This design was run with modified .lib files in place of the original ASAP7 PDK's. Gate delays, capacitances and power were changed (see the excerpt below), so these are not the results of the original ASAP7. The PDK's .lef, .gds and wire RC files are unchanged.

===== src/rtl/display_scan_ctrl.sv =====
// ---------------------------------------------------------------------------
// display_scan_ctrl
//   Scan/refresh controller feeding the 4-digit seven-segment multiplexer.
//   It divides clk into per-digit scan slots and double-buffers display data
//   behind a valid/ready load port. New data commits only on a frame boundary,
//   so a digit never tears mid-frame. It also provides per-digit blink.
//
//   Optional feature macro: LZ_BLANK_EN (leading-zero blanking of digits 3..1).
//
// Parameters
//   SCAN_DIV      clk cycles per digit slot (>= 2)
//   BLINK_FRAMES  full frames per blink half-period (>= 1)
//
// Ports
//   clk, rst           clock (rising edge), asynchronous active-high reset
//   en                 scan enable; 0 freezes the prescaler, scan and blink
//   load_valid         load request
//   load_hexs/point/blank  data for the shadow buffer
//   blink_mask         live per-digit blink enable (not latched)
//   load_ready         shadow buffer free (combinational from pending)
//   scan               current digit index 0..3
//   hexs, point        committed digit nibbles / decimal-point bits
//   les                per-digit blank after blink / blanking (combinational)
//   frame_tick         1-cycle pulse on the scan 3->0 wrap (combinational)
// ---------------------------------------------------------------------------
module display_scan_ctrl #(
    parameter int unsigned SCAN_DIV     = 100000,
    parameter int unsigned BLINK_FRAMES = 125
) (
    input  logic        clk,
    input  logic        rst,
    input  logic        en,
    input  logic        load_valid,
    input  logic [15:0] load_hexs,
    input  logic [3:0]  load_point,
    input  logic [3:0]  load_blank,
    input  logic [3:0]  blink_mask,
    output logic        load_ready,
    output logic [1:0]  scan,
    output logic [15:0] hexs,
    output logic [3:0]  point,
    output logic [3:0]  les,
    output logic        frame_tick
);

    localparam int unsigned CNT_W   = (SCAN_DIV > 2) ? $clog2(SCAN_DIV) : 1;
    localparam int unsigned FRAME_W = (BLINK_FRAMES > 1) ? $clog2(BLINK_FRAMES) : 1;

    logic [CNT_W-1:0]   cnt;
    logic [FRAME_W-1:0] frame_cnt;
    logic               blink_phase;
    logic [3:0]         blank_r;
    logic               pending;
    logic [15:0]        shadow_hexs;
    logic [3:0]         shadow_point;
    logic [3:0]         shadow_blank;

    logic tick;
    logic frame_end;
    logic accept;
    logic [3:0] lz;

    // Slot tick, frame boundary and load handshake
    assign tick       = en & (cnt == CNT_W'(SCAN_DIV - 1));
    assign frame_end  = tick & (scan == 2'd3);
    assign frame_tick = frame_end;
    assign load_ready = ~pending;
    assign accept     = load_valid & load_ready;

    // Prescaler and digit scan
    always_ff @(posedge clk or posedge rst) begin
        if (rst) begin
            cnt  <= '0;
            scan <= 2'd0;
        end else if (en) begin
            if (tick) begin
                cnt  <= '0;
                scan <= scan + 2'd1;
            end else begin
                cnt <= cnt + CNT_W'(1);
            end
        end
    end

    // Shadow buffer and frame-aligned commit. Accept needs pending=0 and commit
    // needs pending=1, so they never coincide: data accepted on a frame_end
    // cycle waits for the following frame_end.
    always_ff @(posedge clk or posedge rst) begin
        if (rst) begin
            pending      <= 1'b0;
            shadow_hexs  <= 16'h0000;
            shadow_point <= 4'hF;
            shadow_blank <= 4'h0;
            hexs         <= 16'h0000;
            point        <= 4'hF;
            blank_r      <= 4'h0;
        end else if (accept) begin
            pending      <= 1'b1;
            shadow_hexs  <= load_hexs;
            shadow_point <= load_point;
            shadow_blank <= load_blank;
        end else if (frame_end && pending) begin
            pending <= 1'b0;
            hexs    <= shadow_hexs;
            point   <= shadow_point;
            blank_r <= shadow_blank;
        end
    end

    // Blink phase advances once every BLINK_FRAMES frames
    always_ff @(posedge clk or posedge rst) begin
        if (rst) begin
            frame_cnt   <= '0;
            blink_phase <= 1'b0;
        end else if (frame_end) begin
            if (frame_cnt == FRAME_W'(BLINK_FRAMES - 1)) begin
                frame_cnt   <= '0;
                blink_phase <= ~blink_phase;
            end else begin
                frame_cnt <= frame_cnt + FRAME_W'(1);
            end
        end
    end

`ifdef LZ_BLANK_EN
    // A digit is a leading zero when it and every higher nibble are zero;
    // digit 0 always shows so an all-zero value reads "0".
    always_comb begin
        lz    = 4'h0;
        lz[3] = (hexs[15:12] == 4'h0);
        lz[2] = lz[3] & (hexs[11:8] == 4'h0);
        lz[1] = lz[2] & (hexs[7:4] == 4'h0);
    end
`else
    assign lz = 4'h0;
`endif

    assign les = blank_r | (blink_mask & {4{blink_phase}}) | lz;

endmodule


===== config.mk =====
export PLATFORM = asap7
export DESIGN_NAME = display_scan_ctrl
export DESIGN_NICKNAME = d
export VERILOG_FILES = /design/src/rtl/display_scan_ctrl.sv
export SDC_FILE = /design/constraint.sdc
export NUM_CORES = 1
export LEC_CHECK = 0
export BC_NLDM_LIB_FILES = /design/modified/asap7sc7p5t_AO_RVT_FF_nldm_211120.lib /design/modified/asap7sc7p5t_INVBUF_RVT_FF_nldm_220122.lib /design/modified/asap7sc7p5t_OA_RVT_FF_nldm_211120.lib /design/modified/asap7sc7p5t_SIMPLE_RVT_FF_nldm_211120.lib /design/modified/asap7sc7p5t_SEQ_RVT_FF_nldm_220123.lib
export BUFFER_PORTS_ARGS = -buffer_cell BUFx2_ASAP7_75t_R
export CORE_ASPECT_RATIO = 1.75
export CORE_MARGIN = 2.5
export CORE_UTILIZATION = 41
export CORNER = BC
export DETAILED_ROUTE_END_ITERATION = 8
export SLEW_MARGIN = 10
export SYNTH_ARGS = -nofsm -noshare
export SYNTH_HDL_FRONTEND = slang
export SYNTH_SLANG_ARGS = --single-unit

===== constraint.sdc =====
# times in ps, capacitances in fF
create_clock -name clk -period 499 [get_ports clk]
set_input_delay 0 -clock clk [delete_from_list [all_inputs] [get_ports clk]]
set_output_delay 0 -clock clk [all_outputs]
set_load 2 [all_outputs]

===== asap7_excerpts/config.mk =====
# From asap7/config.mk (excerpt)
# The design's config.mk overrides what is set with ?=.
export DONT_USE_CELLS          = *x1p*_ASAP7* *xp*_ASAP7*
export DONT_USE_CELLS          += SDF* ICG*
export IO_PLACER_H             ?= M4
export IO_PLACER_V             ?= M5
export PLACE_DENSITY ?= 0.60
export MIN_ROUTING_LAYER       ?= M2
export MIN_CLK_ROUTING_LAYER   ?= M4
export MAX_ROUTING_LAYER       ?= M7

===== asap7_excerpts/tech.lef =====
# From asap7/lef/asap7_tech_1x_201209.lef (excerpt)
LAYER M1
  TYPE ROUTING ;
  DIRECTION VERTICAL ;
  PITCH 0.036 ;
  WIDTH 0.018 ;
END M1
LAYER M2
  TYPE ROUTING ;
  DIRECTION HORIZONTAL ;
  WIDTH 0.018 ;
  PITCH 0.045 0.036 ;
END M2
LAYER M3
  TYPE ROUTING ;
  DIRECTION VERTICAL ;
  PITCH 0.036 ;
  WIDTH 0.018 ;
END M3
LAYER M4
  TYPE ROUTING ;
  DIRECTION HORIZONTAL ;
  PITCH 0.048 ;
  WIDTH 0.024 ;
END M4
LAYER M5
  TYPE ROUTING ;
  DIRECTION VERTICAL ;
  PITCH 0.048 ;
  WIDTH 0.024 ;
END M5
LAYER M6
  TYPE ROUTING ;
  DIRECTION HORIZONTAL ;
  PITCH 0.064 ;
  WIDTH 0.032 ;
END M6
LAYER M7
  TYPE ROUTING ;
  DIRECTION VERTICAL ;
  PITCH 0.064 ;
  WIDTH 0.032 ;
  TYPE ROUTING ;
  DIRECTION VERTICAL ;
END M7
# From asap7/lef/asap7sc7p5t_28_R_1x_220121a.lef (excerpt)
SITE asap7sc7p5t
  CLASS CORE ;
  SIZE 0.054 BY 0.270 ;
END asap7sc7p5t

===== asap7_excerpts/setRC.tcl =====
# From asap7/setRC.tcl (excerpt)
# kohm/um and fF/um, for estimates until the routed wires are extracted.
set_layer_rc -layer M2 -resistance 4.62311E-02 -capacitance 1.84542E-01
set_layer_rc -layer M3 -resistance 3.63251E-02 -capacitance 1.53955E-01
set_layer_rc -layer M4 -resistance 2.03083E-02 -capacitance 1.89434E-01
set_layer_rc -layer M5 -resistance 1.93005E-02 -capacitance 1.71593E-01
set_layer_rc -layer M6 -resistance 1.18619E-02 -capacitance 1.76146E-01
set_layer_rc -layer M7 -resistance 1.25311E-02 -capacitance 1.47030E-01
set_wire_rc -signal -resistance 3.23151E-02 -capacitance 1.73323E-01
set_wire_rc -clock -resistance 5.13971E-02 -capacitance 1.44549E-01

===== asap7_excerpts/modified/cells.lib =====
/* Modified .lib (not the original ASAP7 values) */
/* An excerpt, not the whole library; the values are the modified ones that the flow read. It holds,
   for a selection of cell families, the type with the most total area after synthesis of the first
   run. Some cells of the worst setup path after synthesis of the first run are included. Delay
   tables are given for some arcs of that path, cut to the rows and columns near its slews and
   loads. The other tables are samples, cut to their first index points. All files have the units
   and conditions of the first. Other cells, attributes and tables are omitted. */
/* /design/modified/asap7sc7p5t_AO_RVT_FF_nldm_211120.lib (modified) */
library (asap7sc7p5t_AO_RVT_FF_nldm_211120) {
  delay_model : table_lookup;
  capacitive_load_unit (1,ff);
  leakage_power_unit : "1pW";
  time_unit : "1ps";
  voltage_unit : "1V";
  input_threshold_pct_fall : 50;
  input_threshold_pct_rise : 50;
  nom_voltage : 0.77;
  output_threshold_pct_fall : 50;
  output_threshold_pct_rise : 50;
  slew_lower_threshold_pct_fall : 10;
  slew_lower_threshold_pct_rise : 10;
  slew_upper_threshold_pct_fall : 90;
  slew_upper_threshold_pct_rise : 90;
  lu_table_template (delay_template_7x7_x1) {
    variable_1 : input_net_transition;
    variable_2 : total_output_net_capacitance;
  }
  power_lut_template (power_template_7x7_x1) {
    variable_1 : input_transition_time;
    variable_2 : total_output_net_capacitance;
  }
  cell (AOI21x1_ASAP7_75t_R) {
    area : 0.11664;
    leakage_power () {
      value : 91.2956;
    }
    pin (Y) {
      direction : output;
      function : "(!A1 * !B) + (!A2 * !B)";
      timing () {
        related_pin : "A1";
        timing_sense : negative_unate;
        timing_type : combinational;
        cell_rise (delay_template_7x7_x1) {
          index_1 ("5, 10");
          index_2 ("0.36, 0.72");
          values ( \
            "6.62464, 7.77485", \
            "7.66827, 8.94696" \
          );
        }
      }
      internal_power () {
        related_pin : "B";
        when : "(!A1 * !A2)";
        rise_power (power_template_7x7_x1) {
          index_1 ("5, 10, 20");
          index_2 ("0.36, 0.72");
          values ( \
            "0.370272, 0.375723", \
            "0.364041, 0.367065", \
            "0.36888, 0.369962" \
          );
        }
      }
    }
    pin (A1) {
      direction : input;
      capacitance : 0.991832;
      rise_capacitance : 0.978624;
      fall_capacitance : 0.991832;
    }
    pin (A2) {
      direction : input;
      capacitance : 0.871816;
      rise_capacitance : 0.871072;
      fall_capacitance : 0.871816;
    }
    pin (B) {
      direction : input;
      capacitance : 0.993296;
      rise_capacitance : 0.993296;
      fall_capacitance : 0.991304;
    }
  }
}
/* /design/modified/asap7sc7p5t_INVBUF_RVT_FF_nldm_220122.lib (modified) */
library (asap7sc7p5t_INVBUF_RVT_FF_nldm_211120) {
  lu_table_template (delay_template_7x7_x1) {
    variable_1 : input_net_transition;
    variable_2 : total_output_net_capacitance;
  }
  cell (BUFx2_ASAP7_75t_R) {
    area : 0.0729;
    leakage_power () {
      value : 142.645;
    }
    pin (Y) {
      direction : output;
      function : "A";
    }
    pin (A) {
      direction : input;
      capacitance : 0.380848;
      rise_capacitance : 0.380848;
      fall_capacitance : 0.380626;
    }
  }
  cell (BUFx6f_ASAP7_75t_R) {
    area : 0.1458;
    pin (Y) {
      direction : output;
      function : "A";
      timing () {
        related_pin : "A";
        timing_sense : positive_unate;
        timing_type : combinational;
        cell_fall (delay_template_7x7_x1) {
          index_1 ("5, 10, 20");
          index_2 ("2.88, 5.76, 11.52");
          values ( \
            "20.7585, 23.6615, 28.54", \
            "23.7899, 26.6717, 31.5861", \
            "29.2643, 32.1908, 37.0151" \
          );
        }
      }
    }
    pin (A) {
      direction : input;
      capacitance : 0.879886;
      rise_capacitance : 0.879886;
      fall_capacitance : 0.877549;
    }
  }
  cell (INVx1_ASAP7_75t_R) {
    area : 0.04374;
    leakage_power () {
      value : 44.358;
    }
    pin (Y) {
      direction : output;
      function : "!A";
      timing () {
        related_pin : "A";
        timing_sense : negative_unate;
        timing_type : combinational;
        cell_rise (delay_template_7x7_x1) {
          index_1 ("5, 10, 20");
          index_2 ("0.72, 1.44");
          values ( \
            "7.10432, 9.80565", \
            "9.12604, 12.1059", \
            "11.9871, 15.9453" \
          );
        }
      }
    }
    pin (A) {
      direction : input;
      capacitance : 0.608507;
      rise_capacitance : 0.608473;
      fall_capacitance : 0.608507;
    }
  }
}
/* /design/modified/asap7sc7p5t_OA_RVT_FF_nldm_211120.lib (modified) */
library (asap7sc7p5t_OA_RVT_FF_nldm_211120) {
  lu_table_template (delay_template_7x7_x1) {
    variable_1 : input_net_transition;
    variable_2 : total_output_net_capacitance;
  }
  power_lut_template (power_template_7x7_x1) {
    variable_1 : input_transition_time;
    variable_2 : total_output_net_capacitance;
  }
  cell (OA21x2_ASAP7_75t_R) {
    area : 0.10206;
    leakage_power () {
      value : 253.361;
    }
    pin (Y) {
      direction : output;
      function : "(A1 * B) + (A2 * B)";
      timing () {
        related_pin : "A1";
        timing_sense : positive_unate;
        timing_type : combinational;
        cell_rise (delay_template_7x7_x1) {
          index_1 ("5, 10");
          index_2 ("1.44, 2.88, 5.76");
          values ( \
            "14.9911, 17.4166, 21.5714", \
            "16.3919, 18.818, 22.9695" \
          );
        }
      }
      internal_power () {
        related_pin : "B";
        when : "(!A1 * A2)";
        rise_power (power_template_7x7_x1) {
          index_1 ("5, 10");
          index_2 ("1.44, 2.88, 5.76");
          values ( \
            "0.26532, 0.277598, 0.291281", \
            "0.25811, 0.269574, 0.283984" \
          );
        }
      }
    }
    pin (A1) {
      direction : input;
      capacitance : 0.51942;
      rise_capacitance : 0.512501;
      fall_capacitance : 0.51942;
    }
    pin (A2) {
      direction : input;
      capacitance : 0.544732;
      rise_capacitance : 0.544732;
      fall_capacitance : 0.544674;
    }
    pin (B) {
      direction : input;
      capacitance : 0.53451;
      rise_capacitance : 0.53451;
      fall_capacitance : 0.528572;
    }
  }
}
/* /design/modified/asap7sc7p5t_SIMPLE_RVT_FF_nldm_211120.lib (modified) */
library (asap7sc7p5t_SIMPLE_RVT_FF_nldm_250407) {
  lu_table_template (delay_template_7x7) {
    variable_1 : input_net_transition;
    variable_2 : total_output_net_capacitance;
  }
  cell (AND3x1_ASAP7_75t_R) {
    area : 0.08748;
    cell_leakage_power : 136.702;
    leakage_power () {
      value : 136.702;
    }
    pin (Y) {
      direction : output;
      function : "(A * B * C)";
      timing () {
        related_pin : "A";
        timing_sense : positive_unate;
        timing_type : combinational;
        cell_rise (delay_template_7x7) {
          index_1 ("5, 10, 20");
          index_2 ("0.72, 1.44");
          values ( \
            "21.3258, 24.7917", \
            "23.0259, 26.4726", \
            "26.396, 29.8608" \
          );
        }
      }
    }
    pin (A) {
      direction : input;
      capacitance : 0.516124;
      rise_capacitance : 0.515413;
      fall_capacitance : 0.516124;
    }
    pin (B) {
      direction : input;
      capacitance : 0.483833;
      rise_capacitance : 0.483833;
      fall_capacitance : 0.475008;
    }
    pin (C) {
      direction : input;
      capacitance : 0.509879;
      rise_capacitance : 0.509879;
      fall_capacitance : 0.500448;
    }
  }
  cell (NAND2x1_ASAP7_75t_R) {
    area : 0.08748;
    cell_leakage_power : 102.962;
    leakage_power () {
      value : 102.962;
    }
    pin (Y) {
      direction : output;
      function : "(!A) + (!B)";
      timing () {
        related_pin : "A";
        timing_sense : negative_unate;
        timing_type : combinational;
        cell_rise (delay_template_7x7) {
          index_1 ("5, 10, 20");
          index_2 ("0.72, 1.44, 2.88");
          values ( \
            "8.37534, 10.5378, 14.7412", \
            "10.1455, 12.3209, 16.5529", \
            "13.2778, 15.8662, 20.2651" \
          );
        }
      }
    }
    pin (A) {
      direction : input;
      capacitance : 0.917133;
      rise_capacitance : 0.917133;
      fall_capacitance : 0.888513;
    }
    pin (B) {
      direction : input;
      capacitance : 0.918467;
      rise_capacitance : 0.917099;
      fall_capacitance : 0.918467;
    }
  }
  cell (NOR2x1_ASAP7_75t_R) {
    area : 0.08748;
    cell_leakage_power : 69.2681;
    leakage_power () {
      value : 69.2681;
    }
    pin (Y) {
      direction : output;
      function : "(!A * !B)";
      timing () {
        related_pin : "A";
        timing_sense : negative_unate;
        timing_type : combinational;
        cell_rise (delay_template_7x7) {
          index_1 ("5, 10, 20");
          index_2 ("0.72, 1.44, 2.88");
          values ( \
            "6.58985, 8.42458, 12.0131", \
            "7.77353, 9.66682, 13.2732", \
            "9.29849, 11.5558, 15.5631" \
          );
        }
      }
    }
    pin (A) {
      direction : input;
      capacitance : 0.893341;
      rise_capacitance : 0.863255;
      fall_capacitance : 0.893341;
    }
    pin (B) {
      direction : input;
      capacitance : 0.905436;
      rise_capacitance : 0.905436;
      fall_capacitance : 0.903829;
    }
  }
  cell (OR3x1_ASAP7_75t_R) {
    area : 0.08748;
    pin (Y) {
      direction : output;
      function : "(A) + (B) + (C)";
      timing () {
        related_pin : "B";
        timing_sense : positive_unate;
        timing_type : combinational;
        cell_fall (delay_template_7x7) {
          index_1 ("10, 20, 40");
          index_2 ("1.44, 2.88");
          values ( \
            "29.2257, 34.6697", \
            "32.039, 37.4947", \
            "36.6429, 42.2772" \
          );
        }
      }
    }
    pin (A) {
      direction : input;
      capacitance : 0.457587;
      rise_capacitance : 0.457587;
      fall_capacitance : 0.456727;
    }
    pin (B) {
      direction : input;
      capacitance : 0.429231;
      rise_capacitance : 0.421022;
      fall_capacitance : 0.429231;
    }
    pin (C) {
      direction : input;
      capacitance : 0.452388;
      rise_capacitance : 0.443214;
      fall_capacitance : 0.452388;
    }
  }
  cell (OR4x1_ASAP7_75t_R) {
    area : 0.10206;
    cell_leakage_power : 95.6061;
    leakage_power () {
      value : 95.6061;
    }
    pin (Y) {
      direction : output;
      function : "(A) + (B) + (C) + (D)";
    }
    pin (A) {
      direction : input;
      capacitance : 0.459851;
      rise_capacitance : 0.459851;
      fall_capacitance : 0.458766;
    }
    pin (B) {
      direction : input;
      capacitance : 0.429551;
      rise_capacitance : 0.421501;
      fall_capacitance : 0.429551;
    }
    pin (C) {
      direction : input;
      capacitance : 0.428634;
      rise_capacitance : 0.419766;
      fall_capacitance : 0.428634;
    }
    pin (D) {
      direction : input;
      capacitance : 0.44131;
      rise_capacitance : 0.431669;
      fall_capacitance : 0.44131;
    }
  }
  cell (OR5x1_ASAP7_75t_R) {
    area : 0.11664;
    pin (Y) {
      direction : output;
      function : "(A) + (B) + (C) + (D) + (E)";
      timing () {
        related_pin : "A";
        timing_sense : positive_unate;
        timing_type : combinational;
        cell_fall (delay_template_7x7) {
          index_1 ("10, 20, 40");
          index_2 ("0.72, 1.44, 2.88");
          values ( \
            "33.0499, 37.1226, 43.7155", \
            "36.2623, 40.3341, 46.9129", \
            "42.656, 46.801, 53.4054" \
          );
        }
      }
    }
    pin (A) {
      direction : input;
      capacitance : 0.397138;
      rise_capacitance : 0.397138;
      fall_capacitance : 0.395805;
    }
    pin (B) {
      direction : input;
      capacitance : 0.365735;
      rise_capacitance : 0.357759;
      fall_capacitance : 0.365735;
    }
    pin (C) {
      direction : input;
      capacitance : 0.364332;
      rise_capacitance : 0.355969;
      fall_capacitance : 0.364332;
    }
    pin (D) {
      direction : input;
      capacitance : 0.364616;
      rise_capacitance : 0.355604;
      fall_capacitance : 0.364616;
    }
    pin (E) {
      direction : input;
      capacitance : 0.393154;
      rise_capacitance : 0.383568;
      fall_capacitance : 0.393154;
    }
  }
  cell (TIEHIx1_ASAP7_75t_R) {
    area : 0.04374;
    cell_leakage_power : 1.29727;
    leakage_power () {
      value : 1.29727;
    }
    pin (H) {
      direction : output;
      function : "1";
    }
  }
  cell (XNOR2x2_ASAP7_75t_R) {
    area : 0.16038;
    cell_leakage_power : 359.67;
    leakage_power () {
      value : 359.67;
    }
    pin (Y) {
      direction : output;
      function : "(A * B) + (!A * !B)";
    }
    pin (A) {
      direction : input;
      capacitance : 0.930726;
      rise_capacitance : 0.925214;
      fall_capacitance : 0.930726;
    }
    pin (B) {
      direction : input;
      capacitance : 0.872332;
      rise_capacitance : 0.872332;
      fall_capacitance : 0.789667;
    }
  }
  cell (XOR2x2_ASAP7_75t_R) {
    area : 0.16038;
    pin (Y) {
      direction : output;
      function : "(A * !B) + (!A * B)";
      timing () {
        related_pin : "B";
        timing_sense : non_unate;
        timing_type : combinational;
        cell_rise (delay_template_7x7) {
          index_1 ("10, 20");
          index_2 ("1.44, 2.88");
          values ( \
            "30.9784, 34.1817", \
            "34.5898, 37.7904" \
          );
        }
      }
    }
    pin (A) {
      direction : input;
      capacitance : 0.85641;
      rise_capacitance : 0.790098;
      fall_capacitance : 0.85641;
    }
    pin (B) {
      direction : input;
      capacitance : 0.930296;
      rise_capacitance : 0.930296;
      fall_capacitance : 0.924672;
    }
  }
}
/* /design/modified/asap7sc7p5t_SEQ_RVT_FF_nldm_220123.lib (modified) */
library (asap7sc7p5t_SEQ_RVT_FF_nldm_220123) {
  lu_table_template (delay_template_7x7) {
    variable_1 : input_net_transition;
    variable_2 : total_output_net_capacitance;
  }
  power_lut_template (passive_power_template_7x1) {
    variable_1 : input_transition_time;
  }
  cell (DFFASRHQNx1_ASAP7_75t_R) {
    area : 0.37908;
    leakage_power () {
      value : 402.316;
    }
    pin (QN) {
      direction : output;
      function : "IQN";
      timing () {
        related_pin : "CLK";
        timing_sense : non_unate;
        timing_type : rising_edge;
        cell_fall (delay_template_7x7) {
          index_1 ("5, 10, 20");
          index_2 ("1.44, 2.88");
          values ( \
            "72.7933, 84.1619", \
            "75.5602, 86.9301", \
            "80.593, 91.9784" \
          );
        }
      }
    }
    pin (CLK) {
      direction : input;
      capacitance : 0.488057;
      rise_capacitance : 0.488057;
      fall_capacitance : 0.487869;
      internal_power () {
        when : "(!D * !RESETN * !SETN * !QN)";
        rise_power (passive_power_template_7x1) {
          index_1 ("5, 10");
          values ( \
            "0.36795, 0.362626" \
          );
        }
      }
    }
    pin (D) {
      direction : input;
      capacitance : 0.604726;
      rise_capacitance : 0.604726;
      fall_capacitance : 0.601896;
    }
    pin (RESETN) {
      direction : input;
      capacitance : 0.778822;
      rise_capacitance : 0.778822;
      fall_capacitance : 0.776294;
    }
    pin (SETN) {
      direction : input;
      capacitance : 1.12953;
      rise_capacitance : 1.12725;
      fall_capacitance : 1.12953;
    }
    ff (IQN,IQNN) {
      clear : "!SETN";
      clocked_on : "CLK";
      next_state : "!D";
      preset : "!RESETN";
    }
  }
}

# results with the modified .lib
# Yosys cells after proc, flatten, opt, wreduce, memory -nomap -nowiden
# Cells that the tools add are included.
word_totals:
  output_inout_bits: 28
  reg_bits: 76
  in_bits: 32
classes:
  n_reduce_logical: 5
  eq_ne: 3
  bitwise: 8
  mux: 4
  addsub: 3
ops:
  columns: ["op", "n"]
  rows:
  - ["adder 17 x 1 -> 17 bit (second input constant)", 1]
  - ["== test 17 bit (second input constant)", 1]
  - ["2-to-1 mux 17 bit", 1]
  - ["adder 7 x 1 -> 7 bit (second input constant)", 1]
  - ["== test 7 bit (second input constant)", 1]
  - ["2-to-1 mux 7 bit", 1]
  - ["AND reduction 2 bit", 3]
  - ["bitwise AND 4 bit", 1]
  - ["bitwise OR 4 bit", 1]
  - ["bitwise AND 1 bit", 3]
  - ["NOT 1 bit", 3]
  - ["adder 2 x 1 -> 2 bit (second input constant)", 1]
  - ["== test 2 bit (second input constant)", 1]
  - ["2-to-1 mux 1 bit", 2]
  - ["nonzero test 2 bit", 1]
  - ["logical AND 1 bit", 1]

# Depth between registers and ports, before layout
# Gate-level depths: netlist of the first run.
logic_depth:
  depth_word: 6
  mapped_depth: 9

# Worst setup path after synthesis of the first run
# OpenSTA, ideal clock, no wires.
synth_timing:
  path_kind: "register to register"
  startpoint: "register cnt[3]"
  endpoint: "register blink_phase"
  period_less_slack_ps: 347.6
  path_stages_with_launch: 8
  path_slack_ps: 151.4
  setup_ps: 26.7
  path_buffers: 2
  arrival_time_ps: 321.0
  path_cell_list: "DFFASRHQNx1 -> OR2x2 -> OR5x1 -> OR5x1 -> BUFx6f -> BUFx6f -> OR3x1 -> XOR2x2"
synth_between:
  elab_chain_cells: 4
synth_rtl:
  columns: ["element", "line", "text"]
  rows:
  - ["from (decl)", "49", "logic [CNT_W-1:0] cnt;"]
  - ["from (signal assigned)", "80", "cnt <= cnt + CNT_W'(1);"]
  - ["== test 17 bit", "64", "assign tick = en & (cnt == CNT_W'(SCAN_DIV - 1));"]
  - ["bitwise AND 1 bit", "64", null]
  - ["bitwise AND 1 bit", "65", "assign frame_end = tick & (scan == 2'd3);"]
  - ["AND reduction 2 bit (no source line)", null, null]
  - ["to (signal assigned)", "118", "blink_phase <= ~blink_phase;"]
  - ["to (decl)", "51", "logic blink_phase;"]
# No other way between the ends.
# A chain may end at the register's enable or synchronous reset.

# Worst setup path in the final report of the first run
layout_timing:
  startpoint: "register cnt[3]"
  endpoint: "register pending"
layout_between:
  elab_chain_cells: 5
layout_rtl:
  columns: ["element", "line", "text"]
  rows:
  - ["== test 17 bit", "64", null]
  - ["bitwise AND 1 bit", "64", null]
  - ["bitwise AND 1 bit", "65", null]
  - ["logical AND 1 bit", "102", "end else if (frame_end && pending) begin"]
  - ["nonzero test 2 bit (no source line)", null, null]
  - ["to (signal assigned)", "90", "pending <= 1'b0;"]
  - ["to (signal assigned)", "98", "pending <= 1'b1;"]
  - ["to (signal assigned)", "103", "pending <= 1'b0;"]
  - ["to (decl)", "53", "logic pending;"]
# No other way between the ends.

# The excerpt's cells in the synthesized netlist of the first run
synth_cells_by_type:
  columns: ["cell_type", "n", "total_area_um2"]
  rows:
  - ["DFFASRHQNx1", 76, 28.810]
  - ["OA21x2", 52, 5.307]
  - ["AOI21x1", 25, 2.916]
  - ["NAND2x1", 27, 2.362]
  - ["INVx1", 51, 2.231]
  - ["XNOR2x2", 12, 1.925]
  - ["OR4x1", 14, 1.429]
  - ["BUFx2", 13, 0.948]
  - ["NOR2x1", 8, 0.700]
  - ["XOR2x2", 4, 0.642]
  - ["AND3x1", 7, 0.612]
  - ["OR3x1", 6, 0.525]
  - ["OR5x1", 4, 0.467]
  - ["BUFx6f", 3, 0.437]
  - ["TIEHIx1", 1, 0.044]
  - ["other types (9)", 36, 3.820]
  - ["all cells", 339, 53.173]

# Cell delays on the worst setup path before layout of the first run
# OpenSTA, ideal clock, no wires.
synth_path_start:
  path_kind: "register to register"
  launch_clk_at_ps: 0.0
synth_arcs:
  columns: ["cell_type", "arc", "edge_in_out", "input_slew_ps", "fanout", "output_load_fF", "arc_delay_ps"]
  rows:
  - ["DFFASRHQNx1", "CLK->QN", "rise->fall", 0.0, 4, 2.67, 79.7]
  - ["OR2x2", "A->Y", "fall->fall", 46.3, 1, 0.39, 28.7]
  - ["OR5x1", "E->Y", "fall->fall", 8.2, 6, 3.01, 52.2]
  - ["OR5x1", "A->Y", "fall->fall", 30.5, 1, 0.88, 40.5]
  - ["BUFx6f", "A->Y", "fall->fall", 15.8, 7, 3.90, 28.0]
  - ["BUFx6f", "A->Y", "fall->fall", 12.4, 10, 4.96, 27.2]
  - ["OR3x1", "B->Y", "fall->fall", 13.7, 3, 1.96, 32.2]
  - ["XOR2x2", "B->Y", "fall->rise", 19.2, 1, 0.60, 32.5]
synth_capture:
  arrival_time_ps: 321.0
  required_time_ps: 472.3
  path_slack_ps: 151.4

# results with the modified .lib
==> results.md, run 1 <==
- Max Fanout on Critical Path: 25
- Synthesized cell area: 53.17 um2
- Max cap viols: 0
- Aggregate routed wire length: 1.130 mm
- Cells taking the most area after synthesis: DFFASRHQNx1 (54%), OA21x2 (10%), AOI21x1 (5.5%)
- DRC violations left: 0
- Rows: 55
- Global-route wire length before repair: 1.865 mm
- Antenna Cells: 0
- 1st-iter DRT viols: 64
- Die width: 13.61 um
- Period utilization: 77.97%
- Clock insertion delay at the later pin of the skew report: 84 ps
- Hold WC Path Type: in -> reg
- Largest net degree at the start of global routing: 38
- Ys Warns: 1
- Via/cell ratio: 5.620
- Power density cells: 7997 nW/um2
- DR WL M3: 600 um
- Post-synth ARST share: 100.0%
- H-tree levels: 3
- Pint: 442.8 uW
- GPL Wtd Cong: 0.5314
- Filler instances: 700
- Root Buffer Master: BUFx4
- Netlist cell types: 24
- Rel. slew slack: 44.03%
- Vias: 3889
- Slew at the pin with the worst max-slew slack: 179.1 ps
- Hold Violations, Final: 0
- #FFs+latches synth: 76
- Wl on M2: 407 um
- Nets@finish: 609
- Syn avg cell area: 0.1569 um2
- R2R Setup Slk: 110 ps
- Wire length on M4: 84 um
- Skew final: 5.197 ps
- Critical path class: reg -> reg
- Total I/O pin count: 60
- Layout area overhead: 36.69%
- Initial core utilization: 41.97%
- Seq pwr share: 45.5%
- Worst-path clk slew: 33 ps
- Crit. End Element: flop
- RSZ-0062 raised after global routing: false
- Die Span Y: 20.06 um
- Synth Instances: 339
- Sw Pwr: 138.4 uW
- Die area: 273.0 um2
- Yosys top cell by area: DFFASRHQNx1
- Post-CTS resize count: 0
- Comb pwr share: 19.4%
- Tmin final: 389.1 ps
- Number of global-route vias before repair: 3879
- Clock Sinks: 76
- Post-route ant nets: 0
- Setup_tns: 0 ps
- Worst endpoint data arrival time: 472 ps
- Cts bufs inserted: 9
- Clock Power Share: 35.0%
- Top-area cell type share of the netlist area: 54.18%
- P_leak: 73.63 nW
- DP Wirelength: 771.5 um
- IO buf count: 59
- Most frequent cell after synthesis: DFFASRHQNx1
- Fraction of layout cells with a size suffix above 1: 46.56%
- DR WL/cell: 1.633 um
- Post-synthesis sequential area ratio: 54.18%
- Worst vdd ir: 1.926 mV
- Status: complete, no violations
- Required @ worst endpoint: 582 ps
- GRT Total Usage: 5.211%
- Finish-stage setup viols: 0
- Grt ovf: 0
- Sw Share: 23.81%
- CTS tree: built
- Core area: 126.7 um2
- Synth cell count leaders: DFFASRHQNx1 (76), OA21x2 (52), INVx1 (51), NAND2x1 (27), AOI21x1 (25)
- Buffer levels on the longest clock path: 2
- Fmax: 2570 MHz
- Predominant post-synthesis flop cell: DFFASRHQNx1
- Setup Fix Bufs, Post-CTS: 0
- Crit start category: flop
- Slew Limit Fails: 0
- Fin Hold WS: 8.213 ps
- TritonRoute pass-1 iters: 4
- Hold-fix buffers, CTS: 109
==> layout by cell type, fill, tap and decap left out <==
cell	n
OR3x1	6
BUFx2	168
BUFx16f	2
INVx1	50
BUFx12	1
XNOR2x2	12
INVx2	1
OAI21x1	6
OA211x2	3
AND4x1	6
NOR2x1	8
AND2x2	6
NAND2x1	27
INVx5	1
INVx4	2
DFFASRHQNx1	76
AOI21x1	25
OR5x1	4
INVx3	1
OR2x2	3
TIEHIx1	76
BUFx4	9
BUFx3	4
XOR2x2	4
OA21x2	52
AO31x2	2
AND3x1	7
OR4x1	14
AO21x1	5
AND5x1	1
==> metrics by stage <==
stage               util (%)  total power [mW]  cells  setup slack [ps]  area (um2)
floorplan                  -            0.3479    414             151.4       56.45
global placement       49.40            0.3577    567             131.3       62.59
detailed placement     49.40            0.3588    567             126.4       62.59
CTS                    57.36            0.5838    692             113.0       72.68
global route           57.36            0.5978    692             94.76       72.68
finish                 57.36            0.5813    692             109.9       72.68
==> worst paths after layout <==
kind	start	to	cells after the start
min in group asynchronous	rst	shadow_point[1]$_DFFE_PP1P_	6
hold / removal	load_hexs[3]	shadow_hexs[3]$_DFFE_PP0P_	6
setup reg to reg	cnt[3]$_DFFE_PP0P_	pending$_DFFE_PP0P_	6
hold reg to reg	shadow_point[3]$_DFFE_PP1P_	point[3]$_DFFE_PP1P_	1
setup / recovery	cnt[3]$_DFFE_PP0P_	pending$_DFFE_PP0P_	6
max in group asynchronous	rst	blank_r[3]$_DFFE_PP0P_	7
==> cells by family after synthesis <==
family | synth area share, %
xor gates and xnor gates | 4.826
AOI/OAI and AO/OA | 19.14
DFF | 54.18
buffers and inverters | 7.458
other | 0.08226
and+or+nand+nor | 14.31
==> flip-flops by register name, summed over array words and instances, names as in the netlist <==
signal        count
blank_r           4
frame_cnt         7
shadow_hexs      16
cnt              17
blink_phase       1
hexs             16
pending           1
shadow_point      4
shadow_blank      4
scan              2
point             4
==> power by group through the flow <==
stage	combinational [mW]	sequential (mW)	clock (mW)
after floorplan	0.0806	0.267	0
final	0.113	0.265	0.204
after CTS	0.112	0.265	0.207
after global placement	0.0865	0.271	0
after detailed placement	0.0872	0.272	0
after global routing	0.118	0.267	0.213
==> worst max-delay path, stage by stage (launching register included) <==
cell	delay [ps]
DFFASRHQNx1	97
OR2x2	30
OR5x1	55
OR5x1	65
NOR2x1	83
AOI21x1	17
BUFx2	34
==> layout make-up <==
cell class | instances | area [um2] | share of cell area, %
sequential | 76 | 28.81 | 39.64
multi-input combinational | 191 | 20.35 | 28.00
timing repair buffer | 172 | 12.60 | 17.33
tie | 76 | 3.324 | 4.574
tap | 110 | 3.208 | 4.413
inverter | 51 | 2.245 | 3.089
clock buffer | 12 | 1.793 | 2.467
clock inverter | 4 | 0.3499 | 0.4814
==> metal layers <==
metal / up-vias / global-route usage, % / part of all wire [%]
M3: 151 / 11.20 / 53
M7: - / 0 / 0
M2: 2182 / 10.53 / 36
M6: 0 / 0 / 0
M5: 0 / 1.851 / 3.3
M1: 1514 / - / -
M4: 42 / 1.638 / 7.4
No activity file was read; power rests on OpenSTA's default activity.
==> run 2, diff against run 1 <==
- clock period: 499 -> 374 ps (I/O delays scaled with it)
# results with the modified .lib
==> run 2 against run 1 <==
  * Cell area up 0.56%
  * Critical path depth unchanged
  * Sequential power up 29%
  * Core utilization up 0.32 points
  * Sequential share of layout area down 0.22 points
  * Non-clock buffer count up 10
  * Combinational power up 58%
  * Wire length about the same
  * Global-route usage about the same
  * Critical endpoint is now hexs[7]$_DFFE_PP0P_
  * Largest power group unchanged
==> results.md, run 2 (synthesis results as in run 1) <==
- DR WL M3: 592 um (-1.3%)
- Core Util, Final: 57.69% (+0.32 points)
- Skew final: 4.388 ps (-0.8093 ps)
- Vias: 3890 (+0.026%)
- Crit start category: flop
- DP Wirelength: 790.4 um (+2.4%)
- Worst-path clk slew: 29 ps (-4 ps)
- Post-route ant nets: 0 (unchanged)
- Max cap viols: 0 (unchanged)
- Most frequent cells in the layout: BUFx2 (168), DFFASRHQNx1 (76), TIEHIx1 (76)
- Crit. End Element: flop
- Initial core utilization: 41.97% (unchanged)
- Hold Violations, Final: 0 (unchanged)
- Die area: 273.0 um2 (unchanged)
- Commonest non-fill, non-tap cell in the layout: BUFx2
- GRT Total Usage: 5.203% (-0.0083 points)
- GPL Wtd Cong: 0.5099 (-4.0%)
- Hold Path Depth: 6 (unchanged)
- DRC violations left: 0 (unchanged)
- Setup Fix Bufs, Post-CTS: 0 (unchanged)
- Worst endpoint data arrival time: 419 ps (-52 ps)
- Die width: 13.61 um (unchanged)
- Hold WC Path Type: in -> reg
- Global-route wire length before repair: 1.855 mm (-0.54%)
- Critical path class: reg -> reg
- Worst path cell trace: OR2x2 -> OR5x1 -> OR5x1 -> BUFx3 -> OA21x2 -> AOI21x1
- Hold-fix buffers, CTS: 109 (unchanged)
- Aggregate routed wire length: 1.129 mm (about the same)
- DR WL/cell: 1.617 um (-0.95%)
- Period utilization: 96.43% (+18 points)
- 1st-iter DRT viols: 151 (+140%)
- Worst vdd ir: 4.440 mV (+130%)
- Nets@finish: 619 (+1.6%)
- RSZ-0062 raised after global routing: false
- Clock Sinks: 76 (unchanged)
- Clock insertion delay at the later pin of the skew report: 82 ps (-2 ps)
- Fmax: 2773 MHz (+7.9%)
- Antenna Cells: 0 (unchanged)
- Slew at the pin with the worst max-slew slack: 165.7 ps (-13.35 ps)
- H-tree levels: 3 (unchanged)
- Biggest regs: cnt x17, hexs x16, shadow_hexs x16
- TritonRoute pass-1 iters: 3 (-1)
- Die Span Y: 20.06 um (unchanged)
- Layout area overhead: 37.46%
- Critical Path Max Stage Delay: 89 ps (-8 ps)
- CTS tree: built
- P_leak: 75.22 nW (+2.2%)
- CP dominant cell by count: OR5x1
- Grt ovf: 0 (unchanged)
- Wl on M2: 397 um (-2.5%)
- Fraction of layout cells with a size suffix above 1: 47.11% (+0.55 points)
- Required @ worst endpoint: 433 ps (-149 ps)
- Rows: 55 (unchanged)
- Root Buffer Master: BUFx4
- Buffer levels on the longest clock path: 2 (unchanged)
- Biggest register: cnt
- Cts bufs inserted: 9 (unchanged)
- Tmin final: 360.6 ps (-28.42 ps)
- Rel. slew slack: 48.20% (+4.2 points)
- Slew Limit Fails: 0 (unchanged)
- Setup_tns: 0 ps (unchanged)
- Cells on worst reg2reg path: 6 (unchanged)
- Max Fanout on Critical Path: 14 (-44%)
- Number of global-route vias before repair: 3867 (-0.31%)
- Wire length on M4: 88 um (+4.8%)
- Fin Hold WS: 11.31 ps (+3.097 ps)
- Max reg flops: 17 (unchanged)
- Largest net degree at the start of global routing: 40 (+5.3%)
- Power density cells: 9849 nW/um2 (+23%)
- Via/cell ratio: 5.573 (-0.83%)
- Crit-path slowest cell: DFFASRHQNx1
- IO buf count: 59 (unchanged)
- Core area: 126.7 um2 (unchanged)
- Post-CTS resize count: 0 (unchanged)
- Finish-stage setup viols: 0 (unchanged)
- Status: complete, no violations
- Total I/O pin count: 60 (unchanged)
==> run 2: worst paths after layout <==
check                                               to                   startpoint  slack, ps
min                         shadow_hexs[6]$_DFFE_PP0P_                 load_hexs[6]         11
min reg2reg                       hexs[10]$_DFFE_PP0P_  shadow_hexs[10]$_DFFE_PP0P_         66
max in group asynchronous  shadow_blank[1]$_DFFE_PP0P_                          rst        241
max reg2reg                        hexs[7]$_DFFE_PP0P_           cnt[4]$_DFFE_PP0P_         13
max                                hexs[7]$_DFFE_PP0P_           cnt[4]$_DFFE_PP0P_         13
min in group asynchronous  shadow_point[3]$_DFFE_PP1P_                          rst         16
==> run 2: metal layers <==
metal | GRT usage [%] | part of all wire (%) | up-vias
M1 | - | - | 1530
M2 | 10.52 | 35 | 2161
M3 | 10.67 | 52 | 162
M4 | 2.021 | 7.8 | 37
M5 | 2.153 | 4.5 | 0
M6 | 0 | 0 | 0
M7 | 0 | 0 | -
==> run 2: cell type report <==
cell class              instances  area (um2)
clock buffers                  12       1.385
fillers                       704       53.61
inverters                      51       2.245
multi-input cells             191       20.35
flip-flops and latches         76       28.81
well taps                     110       3.208
tie cells                      76       3.324
repair buffers                182       13.76
==> run 2: worst max-delay path, delay by kind of cell (launching register included) <==
kind,cells,cell delay (ps)
DFF,1,89
and+or+nand+nor,3,145
buffers and inverters,1,63
AOI/OAI and AO/OA,2,33
==> run 2: power by group <==
group	switching (mW)	leakage, nW	internal, mW	total (mW)
clock	0.0889	1.82	0.110	0.199
combinational	0.0590	53.6	0.119	0.178
sequential	0.0200	19.8	0.322	0.343
==> run 2: per-stage QoR <==
stage                     cells  worst slack, ps  cell area [um2]  power [mW]
after detailed placement    577            21.85            63.76      0.4962
after floorplan             414            26.37            56.45      0.4642
final                       698            13.35            73.09      0.7199
after CTS                   698            13.93            73.09      0.7229
after global routing        698            5.928            73.09      0.7410
after global placement      577            27.62            63.76      0.4953
==> run 3, diff against run 2 <==
- BUFFER_PORTS_ARGS: -buffer_cell BUFx2_ASAP7_75t_R -> -buffer_cell BUFx4_ASAP7_75t_R
# results with the modified .lib
==> run 3 against run 2 <==
  * Sequential power barely moved
  * Clock power rose by 59%
  * Global-route usage rose by 0.057 points
  * Combinational power rose by 7%
  * Clock skew rose by 1.3 ps
  * Critical path type unchanged
  * Largest cell class unchanged
==> results.md, run 3 (synthesis results as in run 1) <==
- Status: complete, no violations
- Biggest regs: cnt x17, hexs x16, shadow_hexs x16
- Slew at the pin with the worst max-slew slack: 156.7 ps (-9.086 ps)
- H-tree levels: 3 (unchanged)
- CP dominant cell by count: OR5x1
- Grt ovf: 0 (unchanged)
- Total I/O pin count: 60 (unchanged)
- Most frequent cells in the layout: BUFx2 (106), DFFASRHQNx1 (76), TIEHIx1 (76)
- Top Layer Used: M5
- Commonest non-fill, non-tap cell in the layout: BUFx2
- Worst vdd ir: 4.152 mV (-6.5%)
- Wire length on M4: 106 um (+20%)
- Buffer levels on the longest clock path: 2 (unchanged)
- Design area: 76.01 um2 (+4.0%)
- Reg-to-Reg Start: cnt[4]$_DFFE_PP0P_
- Hold Violations, Final: 0 (unchanged)
- Rows: 55 (unchanged)
- CTS tree: built
- Sw Pwr: 181.9 uW (+8.3%)
- Hold_sp: load_valid
- TritonRoute pass-1 iters: 3 (unchanged)
- Cells on worst reg2reg path: 6 (unchanged)
- Max reg flops: 17 (unchanged)
- Rel. slew slack: 51.04% (+2.8 points)
- Fmax: 2816 MHz (+1.5%)
- WHS Endpoint: pending$_DFFE_PP0P_
- Crit. End Element: flop
- Fraction of layout cells with a size suffix above 1: 47.55% (+0.45 points)
- Slew Limit Fails: 0 (unchanged)
- Placed standard-cell area: 65.71 um2 (+3.1%)
- 1st-iter DRT viols: 57 (-62%)
- Clock Power Share: 37.4% (+9.8 points)
- Finish-stage setup viols: 0 (unchanged)
- Hold Path Depth: 6 (unchanged)
- Multi-input logic area: 20.35 um2 (unchanged)
- GPL Wtd Cong: 0.5555 (+8.9%)
- Pint: 665.4 uW (+21%)
- DP Wirelength: 821.3 um (+3.9%)
- Via/cell ratio: 5.565 (-0.15%)
- Period utilization: 94.96% (-1.5 points)
- Die area: 273.0 um2 (unchanged)
- DRC violations left: 0 (unchanged)
- Required @ worst endpoint: 433 ps (about the same)
- Die Span Y: 20.06 um (unchanged)
- Biggest register: cnt
- DR WL M3: 608 um (+2.7%)
- Clock insertion delay at the later pin of the skew report: 83 ps (about the same)
- P_leak: 82.37 nW (+9.5%)
- Layout area overhead: 42.94%
- Cts bufs inserted: 9 (unchanged)
- Seq pwr share: 40.2% (-7.4 points)
- Largest net degree at the start of global routing: 35 (-13%)
- Number of global-route vias before repair: 3948 (+2.1%)
- IO buf count: 59 (unchanged)
- Critical Path Max Stage Delay: 88 ps (about the same)
- Wl on M2: 402 um (+1.3%)
- Core area: 126.7 um2 (unchanged)
- Worst-path clk slew: 32 ps (+3 ps)
- Nets@finish: 620 (+0.16%)
- Critical path class: reg -> reg
- Max Fanout on Critical Path: 18 (+4)
- Antenna Cells: 0 (unchanged)
- Tmin final: 355.1 ps (-5.498 ps)
- Comb pwr share: 22.4% (-2.4 points)
- Post-route ant nets: 0 (unchanged)
- R2R Setup Slk: 19 ps (+5 ps)
- RSZ-0062 raised after global routing: false
- Initial core utilization: 41.97% (unchanged)
- Worst endpoint data arrival time: 414 ps (-5 ps)
- Register Area: 28.81 um2 (unchanged)
- Max cap viols: 0 (unchanged)
- Hold WC Path Type: in -> reg
- Crit-path slowest cell: DFFASRHQNx1
- Die width: 13.61 um (unchanged)
- Worst path cell trace: OR2x2 -> OR5x1 -> OR5x1 -> BUFx3 -> OA21x2 -> AOI21x1
- Setup_tns: 0 ps (unchanged)
- DR WL/cell: 1.637 um (+1.2%)
- Worst r2r dst: hexs[14]$_DFFE_PP0P_
- Crit start category: flop
- Filler instances: 699 (-0.71%)
- Global-route wire length before repair: 1.896 mm (+2.2%)
- Sw Share: 21.46% (-1.9 points)
- Root Buffer Master: BUFx4
- GRT Total Usage: 5.260% (+0.057 points)
- Clock Sinks: 76 (unchanged)
- Power density cells: 11150 nW/um2 (+13%)
- Vias: 3912 (+0.57%)
- Skew final: 5.711 ps (+1.324 ps)
- Aggregate routed wire length: 1.151 mm (+1.9%)
## run 3: changes by cell type in the layout (fill, tap and decap cells not counted), sizes merged
cell  before  now
INV       51   52
BUF      194  198
## run 3: stage by stage
| step | cells | utilization, % | hold WS [ps] | power (mW) | setup slack (ps) |
|---|---|---|---|---|---|
| 5_1_grt | 703 | 59.99 | 1.288 | 0.8695 | 6.225 |
| 3_3_place_gp | 581 | 51.86 | 26.26 | 0.5055 | 28.70 |
| 6_report | 703 | 59.99 | 2.986 | 0.8474 | 18.85 |
| 4_1_cts | 703 | 59.99 | 1.390 | 0.8511 | 17.25 |
| 2_1_floorplan | 414 | - | -4.322 | 0.4642 | 26.37 |
| 3_5_place_dp | 581 | 51.86 | 26.37 | 0.5068 | 24.67 |
## run 3: power by group through the flow
stage / Sequential [mW] / Clock (mW) / Combinational (mW)
after floorplan: 0.357 / 0 / 0.108
after global placement: 0.350 / 0 / 0.156
after detailed placement: 0.350 / 0 / 0.157
after CTS: 0.341 / 0.321 / 0.190
after global routing: 0.343 / 0.329 / 0.198
final: 0.341 / 0.317 / 0.190
## run 3: timing repair
item                      4_1_cts  5_1_grt
setup buffers                   0        0
hold endpoints to repair       73        0
gates resized for setup         0        0
hold buffers                  106        0
## run 3: worst max-delay path, delay by kind of cell (launching register included)
family,cells,cell delay (ps)
compound gates,2,31
buf+inv,1,60
flops,1,88
simple gates,3,152
## run 3: area by class of cell
| cell class | count | area share [%] |
|---|---|---|
| clock buffer | 15 | 3.242 |
| clock inverter | 1 | 0.1343 |
| inverter | 51 | 2.954 |
| multi-input combinational | 191 | 26.78 |
| sequential | 76 | 37.91 |
| tap | 110 | 4.220 |
| tie | 76 | 4.374 |
| timing repair buffer | 183 | 20.39 |
## run 3: routing by layer
metal	vias up	global-route usage (%)
M1	1536	-
M7	-	0
M3	172	11.26
M4	33	1.903
M6	0	0
M5	0	1.593
M2	2171	10.70
## run 3: worst max path at each step
stage / from / depth (start not counted) / end
final: cnt[4]$_DFFE_PP0P_ / 6 / hexs[14]$_DFFE_PP0P_
after global placement: cnt[4]$_DFFE_PP0P_ / 6 / blank_r[3]$_DFFE_PP0P_
after detailed placement: cnt[4]$_DFFE_PP0P_ / 6 / hexs[14]$_DFFE_PP0P_
after floorplan: cnt[3]$_DFFE_PP0P_ / 7 / blink_phase$_DFFE_PP0P_
after global routing: cnt[4]$_DFFE_PP0P_ / 6 / hexs[14]$_DFFE_PP0P_
after CTS: cnt[4]$_DFFE_PP0P_ / 6 / hexs[12]$_DFFE_PP0P_
